## src/rtl/redmule_ctx_ctrl.sv

```systemverilog
// Job-context controller for the RedMulE accelerator: queues job submissions, sequences
// the active job through setup/compute, and raises per-core done/error events.
module redmule_ctx_ctrl #(
    parameter int unsigned N_CORES   = 8,
    parameter int unsigned N_CONTEXT = 2,
    parameter int unsigned CFG_WIDTH = 32,
    parameter int unsigned TIMEOUT_W = 16,
    localparam int unsigned ID_W     = (N_CORES > 1) ? $clog2(N_CORES) : 1,
    localparam int unsigned LVL_W    = $clog2(N_CONTEXT + 1)
) (
    input  logic                      clk_i,
    input  logic                      rst_i,
    input  logic                      start_i,
    input  logic [ID_W-1:0]           core_id_i,
    input  logic [CFG_WIDTH-1:0]      cfg_i,
    input  logic                      red_en_i,
    output logic                      accept_o,
    output logic [LVL_W-1:0]          level_o,
    output logic [CFG_WIDTH-1:0]      cfg_o,
    input  logic                      cfg_ready_i,
    input  logic                      w_loaded_i,
    input  logic                      z_done_i,
    input  logic                      r_done_i,
    input  logic                      abort_i,
    input  logic [TIMEOUT_W-1:0]      timeout_i,
    output logic                      busy_o,
    output logic                      idle_o,
    output logic                      clear_o,
    output logic                      flush_o,
    output logic                      first_load_o,
    output logic                      finished_o,
    output logic [N_CORES-1:0][1:0]   evt_o
);

    localparam int unsigned PTR_W = (N_CONTEXT > 1) ? $clog2(N_CONTEXT) : 1;

    typedef enum logic [2:0] {
        StRst,
        StIdle,
        StSetup,
        StStarting,
        StComputing,
        StFinished,
        StError
    } state_e;

    state_e                 state_q, state_d;
    logic [TIMEOUT_W-1:0]   cnt_q, cnt_d;
    logic [LVL_W-1:0]       level_q;
    logic [PTR_W-1:0]       rd_ptr_q, wr_ptr_q;
    logic [ID_W-1:0]        fifo_id_q  [N_CONTEXT];
    logic [CFG_WIDTH-1:0]   fifo_cfg_q [N_CONTEXT];
    logic                   fifo_red_q [N_CONTEXT];
    logic [ID_W-1:0]        act_id_q;
    logic [CFG_WIDTH-1:0]   act_cfg_q;
    logic                   act_red_q;

    logic push, pop, abort_flush, timeout_hit, job_done;

    function automatic logic [PTR_W-1:0] ptr_inc(input logic [PTR_W-1:0] p);
        return (p == PTR_W'(N_CONTEXT - 1)) ? '0 : p + 1'b1;
    endfunction

    assign accept_o    = (level_q < LVL_W'(N_CONTEXT));
    assign push        = start_i && accept_o && !abort_flush;
    assign timeout_hit = (timeout_i != '0) && (cnt_q == timeout_i);
    assign job_done    = z_done_i && (!act_red_q || r_done_i);

    // Priority in the active states: abort, then completion, then watchdog, then hold.
    always_comb begin
        state_d     = state_q;
        cnt_d       = cnt_q;
        pop         = 1'b0;
        abort_flush = 1'b0;
        unique case (state_q)
            StRst: state_d = StIdle;
            StIdle: begin
                if (level_q != '0) begin
                    pop     = 1'b1;
                    state_d = StSetup;
                end
            end
            StSetup: begin
                if (abort_i) begin
                    abort_flush = 1'b1;
                    state_d     = StError;
                end else if (cfg_ready_i) begin
                    cnt_d   = '0;
                    state_d = StStarting;
                end
            end
            StStarting, StComputing: begin
                cnt_d = (cnt_q == '1) ? cnt_q : cnt_q + 1'b1;
                if (abort_i) begin
                    abort_flush = 1'b1;
                    state_d     = StError;
                end else if (state_q == StStarting && w_loaded_i) begin
                    state_d = StComputing;
                end else if (state_q == StComputing && job_done) begin
                    state_d = StFinished;
                end else if (timeout_hit) begin
                    state_d = StError;
                end
            end
            StFinished, StError: begin
                if (level_q != '0) begin
                    pop     = 1'b1;
                    state_d = StSetup;
                end else begin
                    state_d = StIdle;
                end
            end
            default: state_d = StRst;
        endcase
    end

    always_ff @(posedge clk_i) begin
        if (rst_i) begin
            state_q   <= StRst;
            cnt_q     <= '0;
            level_q   <= '0;
            rd_ptr_q  <= '0;
            wr_ptr_q  <= '0;
            act_id_q  <= '0;
            act_cfg_q <= '0;
            act_red_q <= 1'b0;
        end else begin
            state_q <= state_d;
            cnt_q   <= cnt_d;
            if (abort_flush) begin
                level_q  <= '0;
                rd_ptr_q <= '0;
                wr_ptr_q <= '0;
            end else begin
                if (push) begin
                    fifo_id_q[wr_ptr_q]  <= core_id_i;
                    fifo_cfg_q[wr_ptr_q] <= cfg_i;
                    fifo_red_q[wr_ptr_q] <= red_en_i;
                    wr_ptr_q             <= ptr_inc(wr_ptr_q);
                end
                if (pop) begin
                    act_id_q  <= fifo_id_q[rd_ptr_q];
                    act_cfg_q <= fifo_cfg_q[rd_ptr_q];
                    act_red_q <= fifo_red_q[rd_ptr_q];
                    rd_ptr_q  <= ptr_inc(rd_ptr_q);
                end
                if (push && !pop) begin
                    level_q <= level_q + 1'b1;
                end else if (!push && pop) begin
                    level_q <= level_q - 1'b1;
                end
            end
        end
    end

    assign level_o      = level_q;
    assign cfg_o        = act_cfg_q;
    assign idle_o       = (state_q == StRst) || (state_q == StIdle);
    assign busy_o       = !idle_o || (level_q != '0);
    assign first_load_o = (state_q == StStarting);
    assign flush_o      = (state_q == StFinished) || (state_q == StError);
    assign finished_o   = flush_o;
    assign clear_o      = (state_q == StRst) || flush_o;

    // Ids at or above N_CORES match no index, so such jobs run silently.
    always_comb begin
        evt_o = '0;
        for (int i = 0; i < N_CORES; i++) begin
            if (act_id_q == ID_W'(i)) begin
                evt_o[i][0] = (state_q == StFinished);
                evt_o[i][1] = (state_q == StError);
            end
        end
    end

endmodule
```

## config.mk

```make
export PLATFORM = ihp-sg13g2
export DESIGN_NAME = redmule_ctx_ctrl
export DESIGN_NICKNAME = d
export VERILOG_FILES = /design/src/rtl/redmule_ctx_ctrl.sv
export SDC_FILE = /design/constraint.sdc
export NUM_CORES = 1
export LEC_CHECK = 0
export BUFFER_PORTS_ARGS = -buffer_cell sg13g2_buf_4
export CAP_MARGIN = 20
export CORE_UTILIZATION = 35
export CTS_CLUSTER_DIAMETER = 200
export CTS_CLUSTER_SIZE = 5
export DETAILED_ROUTE_END_ITERATION = 8
export PLACE_DENSITY = 0.55
export RECOVER_POWER = 25
export SYNTH_ARGS = -nofsm -noshare
export SYNTH_HDL_FRONTEND = slang
export SYNTH_SLANG_ARGS = --single-unit
```

## constraint.sdc

```tcl
create_clock -name clk_i -period 1.8 [get_ports clk_i]
set_input_delay 0.09 -clock clk_i [delete_from_list [all_inputs] [get_ports clk_i]]
set_output_delay 0.09 -clock clk_i [all_outputs]
set_load 0.1 [all_outputs]
```

# Word level (Yosys, flattened, before mapping)
# Memories as Yosys holds them, arrays and structs flattened. A register that Yosys moved wholly into a read port is not among the register bits.
# Cells that the tools add are included.
# Widths: inputs -> output; s select.
# totals
regBits	23
ram_bits	72
input_bits	60
n_memories	3
# mem_list
memory	words	word_bits	read_ports	rd_clocked_by_memory_dff	write_ports	line_no	source
fifo_cfg_q	2	32	1	1	1	52	logic [CFG_WIDTH-1:0] fifo_cfg_q [N_CONTEXT];
fifo_id_q	2	3	1	1	1	51	logic [ID_W-1:0] fifo_id_q [N_CONTEXT];
fifo_red_q	2	1	1	1	1	53	logic fifo_red_q [N_CONTEXT];
# op_classes
add_sub_neg	5
order_cmp	1
n_eq_ne	21
mux	33
n_bitwise	1
reduce_logical	32
# ops
cell	count
$mux 16	3
$pmux 16 s2	1
$mux 2	11
$eq 3x3->1 const B	7
$mux 3	7
$add 16x1->16 const B	1
$eq 16x16->1	1
$eq 16x16->1 const B	1
$reduce_bool 16->1	1
$pmux 3 s5	1
$eq 3x2->1 const B	4
$mux 1	10
$logic_and 1x1->1	8
$ne 2x2->1 const B	4
$eq 3x1->1 const B	2
$logic_not 3->1	2
$reduce_bool 2->1	3
$reduce_or 2->1	3
$reduce_or 3->1	2
$logic_not 1->1	5
$logic_or 1x1->1	5
$ne 5x5->1 const B	1
$reduce_and 4->1	1
$ne 3x3->1 const B	1
7 further kinds	8

# Longest topological paths before layout
# Gate-level depths: netlist of run 1.
# depth
word_depth	9
ltp_mapped	10
depth_no_buf	6

# Worst setup path before layout of run 1
# OpenSTA, ideal clock, no wires.
# synth_timing
kind	flip-flop to output port
startpoint	reg state_q[2]
endpoint	out busy_o
arrival_time_ns	1.807
path_slack_ns	-0.097
path_stages_with_launch	4
n_path_buf	1
cell_sequence	dfrbpq_1 > buf_1 > nor2_1 > nand2_1
# synth_via
elab_chain_cells	4
# synth_lines
item	line_no	source
start: declaration	47	state_e state_q, state_d;
start signal: assignment	119	state_q <= StRst;
start signal: assignment	128	state_q <= state_d;
$eq 3x1->1 or $logic_not 3->1 (tied branches)	158	assign idle_o = (state_q == StRst) || (state_q == StIdle);
$logic_or 1x1->1 (*)	158	
named net idle_o	27	output logic idle_o,
$logic_not 1->1 (*)	159	assign busy_o = !idle_o || (level_q != '0);
$logic_or 1x1->1 (*)	159	
end: declaration	26	output logic busy_o,
# Mark *: on every way through the listed nets, which the timed path passes. The rest lies on a longest branch.

# Worst setup path in the final report of run 1
# layout_timing
startpoint	reg cnt_q[0]
endpoint	reg cnt_q[8]
# layout_via
elab_chain_cells	3
# layout_lines
item	line_no	source
start: declaration	48	logic [TIMEOUT_W-1:0] cnt_q, cnt_d;
start signal: assignment	129	cnt_q <= cnt_d;
$add 16x1->16 or $eq 16x16->1 (tied branches)	93	cnt_d = (cnt_q == '1) ? cnt_q : cnt_q + 1'b1;
$mux 16 or $ne 2x2->1 (tied branches)	-	
$pmux 16 s2 or $reduce_and 4->1 (tied branches)	-	
# Parallel ways exist; a longest one is shown, timed or not. The select of a mux whose other input is x is not followed.
# A chain may end at the register's enable or synchronous reset.

==> results of run 1 <==
-- cells by family (layout without fill, tap and decap cells) --
family,count (synthesis),after routing,synth area share [%]
mux,73,73,11.3
compound gates,126,126,10.0
simple gates,226,226,16.3
other cells,1,131,0.0621
buf+inv,64,277,4.50
xor+xnor,23,23,2.86
flops,131,131,54.9
-- layout make-up --
cell class                 count  area share, %
clock buffer                  49           9.30
timing repair buffer         212           15.2
tie                          131           5.88
clock inverter                 3          0.101
multi-input combinational    448           29.4
inverter                      13          0.438
sequential                   131           39.7
-- critical path: cells and delay by family (launching register included) --
kind | cells | cell delay (ns)
simple gates | 3 | 0.60
buf+inv | 1 | 0.22
compound gates | 3 | 0.46
flops | 1 | 0.25
-- stage by stage --
stage / setup WS, ns / cell area, um2
final: 0.153 / 16200
after global routing: 0.0428 / 16200
after CTS: 0.187 / 16500
after detailed placement: 0.209 / 14300
after global placement: 0.231 / 14300
after floorplan: 0.137 / 12600
-- layer usage --
layer   part of all wire [%]  GRT usage, %  vias to the layer above  wire [um]
Metal5                     0             0                        -          0
Metal4                  0.76             0                        0        176
Metal3                    48          11.5                       51      11200
Metal2                    51          15.4                     2304      11800
Metal1                     -             -                     2852          -
-- cells in the mapped netlist (all sizes together) --
| cell type | instances | area [um2] |
|---|---|---|
| o21ai | 61 | 553 |
| nand3 | 9 | 81.6 |
| dfrbpq | 131 | 6420 |
| a21oi | 56 | 508 |
| nor2 | 68 | 494 |
| nand2 | 56 | 406 |
| nor3 | 9 | 81.6 |
| and2 | 6 | 54.4 |
| nor2b | 47 | 426 |
| tiehi | 1 | 7.26 |
| buf | 51 | 455 |
| nand4 | 8 | 87.1 |
| inv | 13 | 70.8 |
| mux2 | 73 | 1320 |
| and3 | 3 | 38.1 |
| a221oi | 4 | 58.1 |
| or2 | 1 | 9.07 |
| nand3b | 5 | 63.5 |
| nor4 | 7 | 87.1 |
| xor2 | 2 | 29.0 |
| or3 | 1 | 12.7 |
| nand2b | 5 | 45.4 |
| xnor2 | 21 | 305 |
| a22oi | 5 | 54.2 |
| and4 | 1 | 14.5 |
-- registers in the layout, summed over array words and instances, names as in the netlist, 2 cells and up --
name        cells
fifo_id_q       6
fifo_cfg_q     64
cfg_o          32
fifo_red_q      2
state_q         3
level_o         2
act_id_q        3
cnt_q          16
-- power groups by stage --
stage          Sequential (mW)  Combinational, mW  Clock [mW]
2_1_floorplan             6.51               1.99           0
6_report                  5.88               3.38        3.71
3_5_place_dp              5.93               3.52           0
5_1_grt                   5.98               3.66        3.92
3_3_place_gp              5.90               3.47           0
4_1_cts                   5.91               3.60        3.77
-- cell usage in the layout (no fill, tap or decap), drive strengths merged, types with 3 or more instances in the layout --
master,instances
a21oi,56
a221oi,4
a22oi,5
and2,6
and3,3
buf,224
dfrbpq,131
dlygate4sd3,37
inv,16
mux2,73
nand2,56
nand2b,5
nand3,9
nand3b,5
nand4,8
nor2,68
nor2b,47
nor3,9
nor4,7
o21ai,61
tiehi,131
xnor2,21
-- worst max-delay path by stage --
| stage | from | end | slack, ns | cells after the start |
|---|---|---|---|---|
| floorplan | state_q[2] | busy_o | 0.14 | 3 |
| global placement | cnt_q[0] | cnt_q[13] | 0.23 | 7 |
| detailed placement | cnt_q[0] | cnt_q[8] | 0.21 | 7 |
| CTS | state_q[1] | evt_o[5] | 0.19 | 7 |
| global route | cnt_q[0] | cnt_q[8] | 0.04 | 7 |
| finish | cnt_q[0] | cnt_q[8] | 0.15 | 7 |
-- repair_timing --
| item | CTS | global route |
|---|---|---|
| gates resized for setup | 0 | 0 |
| hold buffers | 37 | 0 |
| endpoints found under the setup margin | 0 | 0 |
| hold endpoints to repair | 74 | 0 |
==> out/results.tsv, run 1 <==
stage	metric	value	unit
run_status	status	finished, violations left	
run_status	violations	fanout limit	
timing	max-slew-margin-rel	82.7	%
final_layout	multi_input_area	4750	um2
min_path	hp-start	w_loaded_i	
cts	cts.sinks	131	
drt	drtIter0Drc	219	
min_path	hp-class	in2reg	
global_route	first_global_vias	5642	
cts	clockBufferDepth	3	
floorplan	start_util	36.1	%
floorplan	core	32400	um2
final_layout	fin_cells	987	
place	io_buffer_count	116	
worst_setup_path	startpoint_type	register	
synthesis	synth_seq_cells	131	
place	dpl.hpwl	17.9	mm
power	swShare	27.7	%
power	combPwrFrac	26.1	%
final_layout	utilization	49.9	%
drt	vias_per_cell	5.28	
worst_setup_path	end_kind	register	
worst_setup_path	worst_r2r_startpoint	cnt_q[0]	
min_path	worstHoldPathCells	4	
drt	drc	0	
synthesis	synthDistinctLibCells	29	
job	maxCapViolations	0	
timing	period_share	91.5	%
timing	setup-violations-final	0	
global_route	antenna_found_initial	0	
cts	clock-root-buffer	buf_8	
timing	rsz0062_at_grt	no	
final_layout	nets	1046	
drt	ant_nets	0	
timing	max_freq	0.607	GHz
global_route	track_usage	6.63	%
place	dp_cells	898	
power	ir_drop	20.2	mV
power	p_leak	1130	nW
cts	cts_tree	built	
synthesis	synth_area	11700	um2
drt	wl_per_cell	23.5	um
global_route	grt_pass1_wl	36.6	mm
synthesis	synth-warning-count	1	
power	p_sw	3.59	mW
final_layout	num_antenna_cells	0	
power	intPower	9.38	mW
floorplan	tap_cells	0	
synthesis	synth.avg_cell_area	18.1	um2
worst_setup_path	path_class	reg2reg	
drt	dr.pass1.iters	4	
timing	post-route-min-period	1.65	ns
min_path	hold_end	state_q[1]	
timing	tightest_slew	0.434	ns
timing	fin_skew	0.00635	ns
worst_setup_path	cp.required	2.04	ns
final_layout	drive_above_1_share	13.9	%
final_layout	nFillCells	1858	
synthesis	netlist_instances	644	
cts	htree_levels	5	
power	p_seq_share	45.3	%
place	gp_congestion	0.520	
worst_setup_path	cp_max_fo	8	
drt	wl	23.2	mm
timing	hold_viol	0	
cts	cts_setup_buffers	0	
final_layout	syn_to_final_growth	38.4	%
cts	clkSlewWorstSetupHoldPaths	0.02	ns
cts	cts_made_buffers	49	
final_layout	seqCellArea	6420	um2
floorplan	die_y	218	um
floorplan	num_io_pins	117	
global_route	grt_max_degree	17	
power	powerDensity	802	nW/um2
worst_setup_path	regToRegEndpoint	cnt_q[8]	
worst_setup_path	reg2reg_setup_slack	0.15	ns
floorplan	die-area	47400	um2
timing	slew_violations	0	
drt	vias	5207	
floorplan	fp.dieW	218	um
worst_setup_path	slowest_stage	o21ai_1	
cts	clock_latency	0.37	ns
floorplan	rows	47	
timing	fin_setup_tns	0	ns
global_route	grt_overflow	0	
worst_setup_path	path_cells	nand3_1 -> nor4_2 -> nand3_1 -> o21ai_1 -> buf_2 -> o21ai_1 -> a21oi_1	
timing	holdWs	0.0368	ns
worst_setup_path	max_stage_delay	0.27	ns
worst_setup_path	reg2regPathDepth	7	
power	design_power_total	13.0	mW
worst_setup_path	worstPathArrival	1.88	ns
timing	drv_fanout	1	
synthesis	synth_seq_area_share	54.9	%
power	clockPowerShare	28.6	%
(Power assumes the default switching activity.)
==> run 2: changes to the inputs <==
--- a/config.mk
+++ b/config.mk
@@ -12,7 +12,6 @@
 export CTS_CLUSTER_SIZE = 5
 export DETAILED_ROUTE_END_ITERATION = 8
 export PLACE_DENSITY = 0.55
-export RECOVER_POWER = 25
 export SYNTH_ARGS = -nofsm -noshare
 export SYNTH_HDL_FRONTEND = slang
 export SYNTH_SLANG_ARGS = --single-unit
==> run 2 against run 1 <==
  * Die area did not move
  * Via count barely moved
  * Sequential share of layout area fell by 0.69 points
  * Count of clock-buffer cells in the layout did not move
  * Clock skew barely moved
  * Wire length fell by 0.23%
  * The flow still finishes with violations (fanout limit)
==> out/results.tsv, run 2 (synthesis results as in run 1) <==
stage	metric	value	unit
run_status	status	finished, violations left	
run_status	violations	fanout limit	
worst_setup_path	path_class	reg2reg	
worst_setup_path	max_stage_delay	0.27	ns
floorplan	rows	47	
floorplan	fp.dieW	218	um
worst_setup_path	path_cells	nand3_1 -> nor4_2 -> nand3_1 -> o21ai_1 -> buf_2 -> o21ai_1 -> a21oi_1	
timing	tightest_slew	0.336	ns
drt	drc	0	
power	clockPowerShare	28.2	%
timing	setup-violations-final	0	
place	dp_cells	898	
cts	clock-root-buffer	buf_8	
place	place_area	14300	um2
global_route	first_global_vias	5642	
final_layout	syn_to_final_growth	40.8	%
min_path	hp-class	in2reg	
worst_setup_path	crit_family	simple AND/OR/NAND/NOR gates	
worst_setup_path	worstPathArrival	1.87	ns
timing	max-slew-margin-rel	86.6	%
worst_setup_path	worst_r2r_startpoint	cnt_q[0]	
floorplan	start_util	36.1	%
final_layout	final_cell_area	16500	um2
power	swShare	27.4	%
drt	vias_per_cell	5.27	
timing	drv_fanout	1	
cts	clkSlewWorstSetupHoldPaths	0.02	ns
power	ir_drop	49.1	mV
floorplan	core	32400	um2
timing	rsz0062_at_grt	no	
floorplan	tap_cells	0	
drt	wl	23.1	mm
worst_setup_path	crit_path_start	cnt_q[0]	
power	combPwrFrac	27.1	%
final_layout	nFillCells	1824	
place	dpl.hpwl	17.9	mm
power	p_leak	1120	nW
power	intPower	9.57	mW
timing	fin_setup_tns	0	ns
worst_setup_path	endpoint	cnt_q[8]	
timing	fin_ws	0.169	ns
global_route	grt_pass1_wl	36.6	mm
global_route	grt_overflow	0	
global_route	antenna_found_initial	0	
cts	cts_made_buffers	49	
worst_setup_path	end_kind	register	
power	p_sw	3.60	mW
min_path	hp-start	start_i	
timing	slew_violations	0	
timing	post-route-min-period	1.63	ns
cts	cts_setup_buffers	0	
global_route	track_usage	6.63	%
cts	clockBufferDepth	3	
power	powerDensity	800	nW/um2
floorplan	die_y	218	um
final_layout	fin_cells	987	
power	p_seq_share	44.7	%
cts	htree_levels	5	
cts	cts_hold_buf	37	
drt	drtIter0Drc	213	
timing	max_freq	0.613	GHz
worst_setup_path	reg2regPathDepth	7	
cts	cts.sinks	131	
cts	cts_resized	0	
floorplan	die-area	47400	um2
final_layout	top_register	fifo_cfg_q	
final_layout	nets	1046	
drt	ant_nets	0	
worst_setup_path	cp.required	2.04	ns
floorplan	num_io_pins	117	
cts	clock_latency	0.37	ns
drt	wl_per_cell	23.4	um
final_layout	drive_above_1_share	17.8	%
worst_setup_path	reg2reg_setup_slack	0.17	ns
worst_setup_path	regToRegEndpoint	cnt_q[8]	
place	gp_congestion	0.520	
global_route	grt_max_degree	17	
worst_setup_path	slowest_stage	o21ai_1	
timing	fin_skew	0.00674	ns
worst_setup_path	path_buf_inv	1	
job	maxCapViolations	0	
final_layout	layout_common_cells	dfrbpq_1, tiehi, buf_4, mux2_1, nor2_1	
drt	dr.pass1.iters	4	
final_layout	num_antenna_cells	0	
place	io_buffer_count	116	
worst_setup_path	cp_max_fo	8	
drt	vias	5206	
timing	period_share	90.6	%
cts	cts_tree	built	
timing	hold_viol	0	
worst_setup_path	path_depth	7	
worst_setup_path	startpoint_type	register	
place	dp_slack	0.209	ns
final_layout	largest_reg_flops	64	
run 2: changes by cell type in the layout (fill, tap and decap cells not counted):
cell / change
buf_2: +1
buf_8: +1
buf_4: +37
buf_1: -39
run 2: worst min path at each step:
stage	to	slack, ns	depth (start not counted)
finish	wr_ptr_q	0.03	4
global route	state_q[1]	0.02	4
CTS	state_q[1]	0.004	4
detailed placement	state_q[0]	0.28	2
global placement	state_q[0]	0.27	2
floorplan	fifo_cfg_q[0][0]	0.22	1
run 2: stage by stage:
stage | utilization (%) | total power [mW] | hold slack [ns]
final | 50.8 | 13.2 | 0.0328
after global routing | 50.8 | 13.8 | 0.0176
after CTS | 50.8 | 13.3 | 0.00379
after detailed placement | 44.2 | 9.46 | 0.277
after global placement | 44.2 | 9.38 | 0.268
after floorplan | - | 8.50 | 0.221
run 2: per-layer routing:
metal / vias to the layer above / wire, um / track usage [%]
Metal5: - / 0 / 0
Metal4: 0 / 194 / 0
Metal1: 2854 / - / -
Metal2: 2303 / 11700 / 15.4
Metal3: 49 / 11200 / 11.5
run 2: final cells by class:
cell class,instances,area (um2),area share [%]
inverter,13,70.8,0.430
multi-input combinational,448,4750,28.9
timing repair buffer,212,2750,16.7
tie,131,951,5.78
sequential,131,6420,39.0
clock buffer,49,1500,9.14
clock inverter,3,16.3,0.0992
run 2: tightest hold or removal path, stage by stage:
cell and delay, ns:
buf_4 0.06, nor2b_1 0.10, xnor2_1 0.09, nor2_1 0.03
run 2: power groups by stage:
stage | clock, mW | combinational (mW) | sequential [mW]
final | 3.71 | 3.57 | 5.89
after floorplan | 0 | 1.99 | 6.51
after global routing | 3.92 | 3.85 | 5.99
after detailed placement | 0 | 3.52 | 5.93
after global placement | 0 | 3.47 | 5.90
after CTS | 3.77 | 3.60 | 5.91
==> run 3: changes to the inputs <==
--- a/config.mk
+++ b/config.mk
@@ -8,7 +8,8 @@
 export BUFFER_PORTS_ARGS = -buffer_cell sg13g2_buf_4
 export CAP_MARGIN = 20
 export CORE_UTILIZATION = 35
-export CTS_CLUSTER_DIAMETER = 200
+export CTS_BUF_LIST = sg13g2_buf_2 sg13g2_buf_4 sg13g2_buf_8
+export CTS_CLUSTER_DIAMETER = 60
 export CTS_CLUSTER_SIZE = 5
 export DETAILED_ROUTE_END_ITERATION = 8
 export PLACE_DENSITY = 0.55
==> constraint.sdc (replaced) <==
create_clock -name clk_i -period 1.55 [get_ports clk_i]
set_input_delay 0.0775 -clock clk_i [delete_from_list [all_inputs] [get_ports clk_i]]
set_output_delay 0.0775 -clock clk_i [all_outputs]
set_load 0.1 [all_outputs]
==> run 3 against run 2 <==
  * The run still ends with fanout limit unresolved
  * Power is 9.6% higher
  * Largest cell class unchanged
  * Register-to-register slack worse by 0.07 ns
  * Die area stayed put
  * Global-route usage is 0.19 points lower
  * Setup slack worse by 0.067 ns
  * Via count is 0.36% lower
  * Sequential power is 16% higher
  * Hold slack better by 0.049 ns
  * Clock skew is 0.0029 ns lower
  * Cell count is 1.2% higher
  * Critical endpoint is now cnt_q[11]
  * Count of clock-buffer cells in the layout stayed put
==> out/results.tsv, run 3 (synthesis results as in run 1) <==
stage	metric	value	unit
worst_setup_path	startpoint_type	register	
power	ir_drop	6.55	mV
floorplan	num_io_pins	117	
worst_setup_path	end_kind	register	
cts	cts.sinks	131	
final_layout	drive_above_1_share	19.0	%
power	p_leak	1120	nW
timing	hold_viol	0	
drt	ant_nets	0	
timing	max_freq	0.691	GHz
timing	tightest_slew	0.362	ns
final_layout	num_antenna_cells	0	
drt	drc	0	
worst_setup_path	crit_family	simple AND/OR/NAND/NOR gates	
place	dpl.hpwl	17.8	mm
final_layout	layout_commonest_cell	tiehi	
drt	vias_per_cell	5.19	
drt	vias	5187	
global_route	track_usage	6.45	%
worst_setup_path	cp_max_fo	5	
final_layout	seqCellArea	6420	um2
min_path	hp-class	in2reg	
floorplan	die-area	47400	um2
final_layout	multi_input_area	4770	um2
drt	dr.pass1.iters	4	
place	gp_congestion	0.520	
cts	clock_latency	0.30	ns
worst_setup_path	max_stage_delay	0.24	ns
cts	cts_made_buffers	49	
floorplan	start_util	36.1	%
worst_setup_path	path_cells	nand3_1 -> buf_2 -> nor4_2 -> nand3_1 -> o21ai_1 -> buf_1 -> buf_1 -> o21ai_1 -> a21oi_1	
global_route	first_global_vias	5596	
floorplan	core	32400	um2
worst_setup_path	cp.required	1.72	ns
timing	period_share	93.4	%
cts	htree_levels	5	
floorplan	fp.dieW	218	um
timing	slew_violations	0	
global_route	grt_max_degree	17	
cts	clkSlewWorstSetupHoldPaths	0.02	ns
floorplan	rows	47	
final_layout	nets	1058	
floorplan	tap_cells	0	
drt	wl	22.6	mm
timing	fin_skew	0.00388	ns
global_route	grt_overflow	0	
power	powerDensity	886	nW/um2
global_route	grt_pass1_wl	35.8	mm
cts	clockBufferDepth	3	
final_layout	syn_to_final_growth	39.4	%
job	maxCapViolations	0	
worst_setup_path	path_class	reg2reg	
final_layout	nFillCells	1871	
worst_setup_path	slowest_stage	dfrbpq_1	
place	io_buffer_count	116	
drt	drtIter0Drc	151	
run_status	violations	fanout limit	
timing	drv_fanout	1	
run_status	status	finished, violations left	
floorplan	die_y	218	um
final_layout	top_register	fifo_cfg_q	
final_layout	layout_common_cells	tiehi, dfrbpq_1, buf_4, mux2_1, nor2_1	
timing	setup-violations-final	0	
cts	cts_tree	built	
timing	fin_setup_tns	0	ns
timing	holdWs	0.0821	ns
worst_setup_path	worstPathArrival	1.62	ns
cts	clock-root-buffer	buf_8	
timing	post-route-min-period	1.45	ns
drt	wl_per_cell	22.6	um
global_route	antenna_found_initial	0	
final_layout	largest_reg_flops	64	
timing	max-slew-margin-rel	85.6	%
worst_setup_path	path_buf_inv	3	
run 3: cell types whose count changed in the layout (fill, tap and decap cells not counted), sizes merged:
cell and delta:
buf +12
run 3: final timing paths:
| path | start | end | slack [ns] | depth (start not counted) |
|---|---|---|---|---|
| hold / removal | start_i | wr_ptr_q | 0.08 | 4 |
| hold reg to reg | fifo_cfg_q[0][4] | fifo_cfg_q[0][4] | 0.31 | 1 |
| setup / recovery | cnt_q[2] | cnt_q[11] | 0.10 | 9 |
| setup reg to reg | cnt_q[2] | cnt_q[11] | 0.10 | 9 |
run 3: area by class of cell:
| type | instances | share of cell area, % |
|---|---|---|
| tie cells | 131 | 5.84 |
| clock inverters | 3 | 0.100 |
| inverters | 13 | 0.445 |
| flip-flops and latches | 131 | 39.4 |
| multi-input cells | 448 | 29.3 |
| repair buffers | 224 | 17.8 |
| clock buffers | 49 | 7.09 |
run 3: per-stage QoR:
step	setup WS [ns]	power, mW	cell area, um2	util, %	instances
6_report	0.102	14.4	16300	50.3	999
5_1_grt	-0.0110	15.2	16300	50.3	999
4_1_cts	0.0207	14.6	16200	50.1	995
3_5_place_dp	0.00774	11.0	14400	44.6	905
3_3_place_gp	0.0208	11.0	14400	44.6	905
2_1_floorplan	-0.100	9.88	12700	-	774
run 3: metal layers:
| metal | track usage, % | wire length [um] | share of wire, % | vias up |
|---|---|---|---|---|
| Metal5 | 0 | 0 | 0 | - |
| Metal4 | 0 | 140 | 0.62 | 0 |
| Metal3 | 11.3 | 10900 | 48 | 26 |
| Metal2 | 14.8 | 11500 | 51 | 2285 |
| Metal1 | - | - | - | 2876 |
run 3: worst min-delay path: cells and delay by family:
| family | cells | cell delay [ns] |
|---|---|---|
| xor+xnor | 1 | 0.08 |
| buf+inv | 1 | 0.06 |
| simple gates | 2 | 0.13 |
run 3: timing repair:
| item | 4_1_cts | 5_1_grt |
|---|---|---|
| hold endpoints to repair | 74 | 0 |
| hold buffers | 37 | 0 |
| pin swaps | 2 | 4 |
| setup buffers | 1 | 4 |
| setup endpoints to repair | 1 | 63 |
| resized for setup | 0 | 8 |
run 3: power breakdown:
part | switching, mW | total, mW | internal [mW]
Sequential | 0.489 | 6.84 | 6.35
Clock | 1.09 | 3.40 | 2.31
Combinational | 2.44 | 4.20 | 1.76
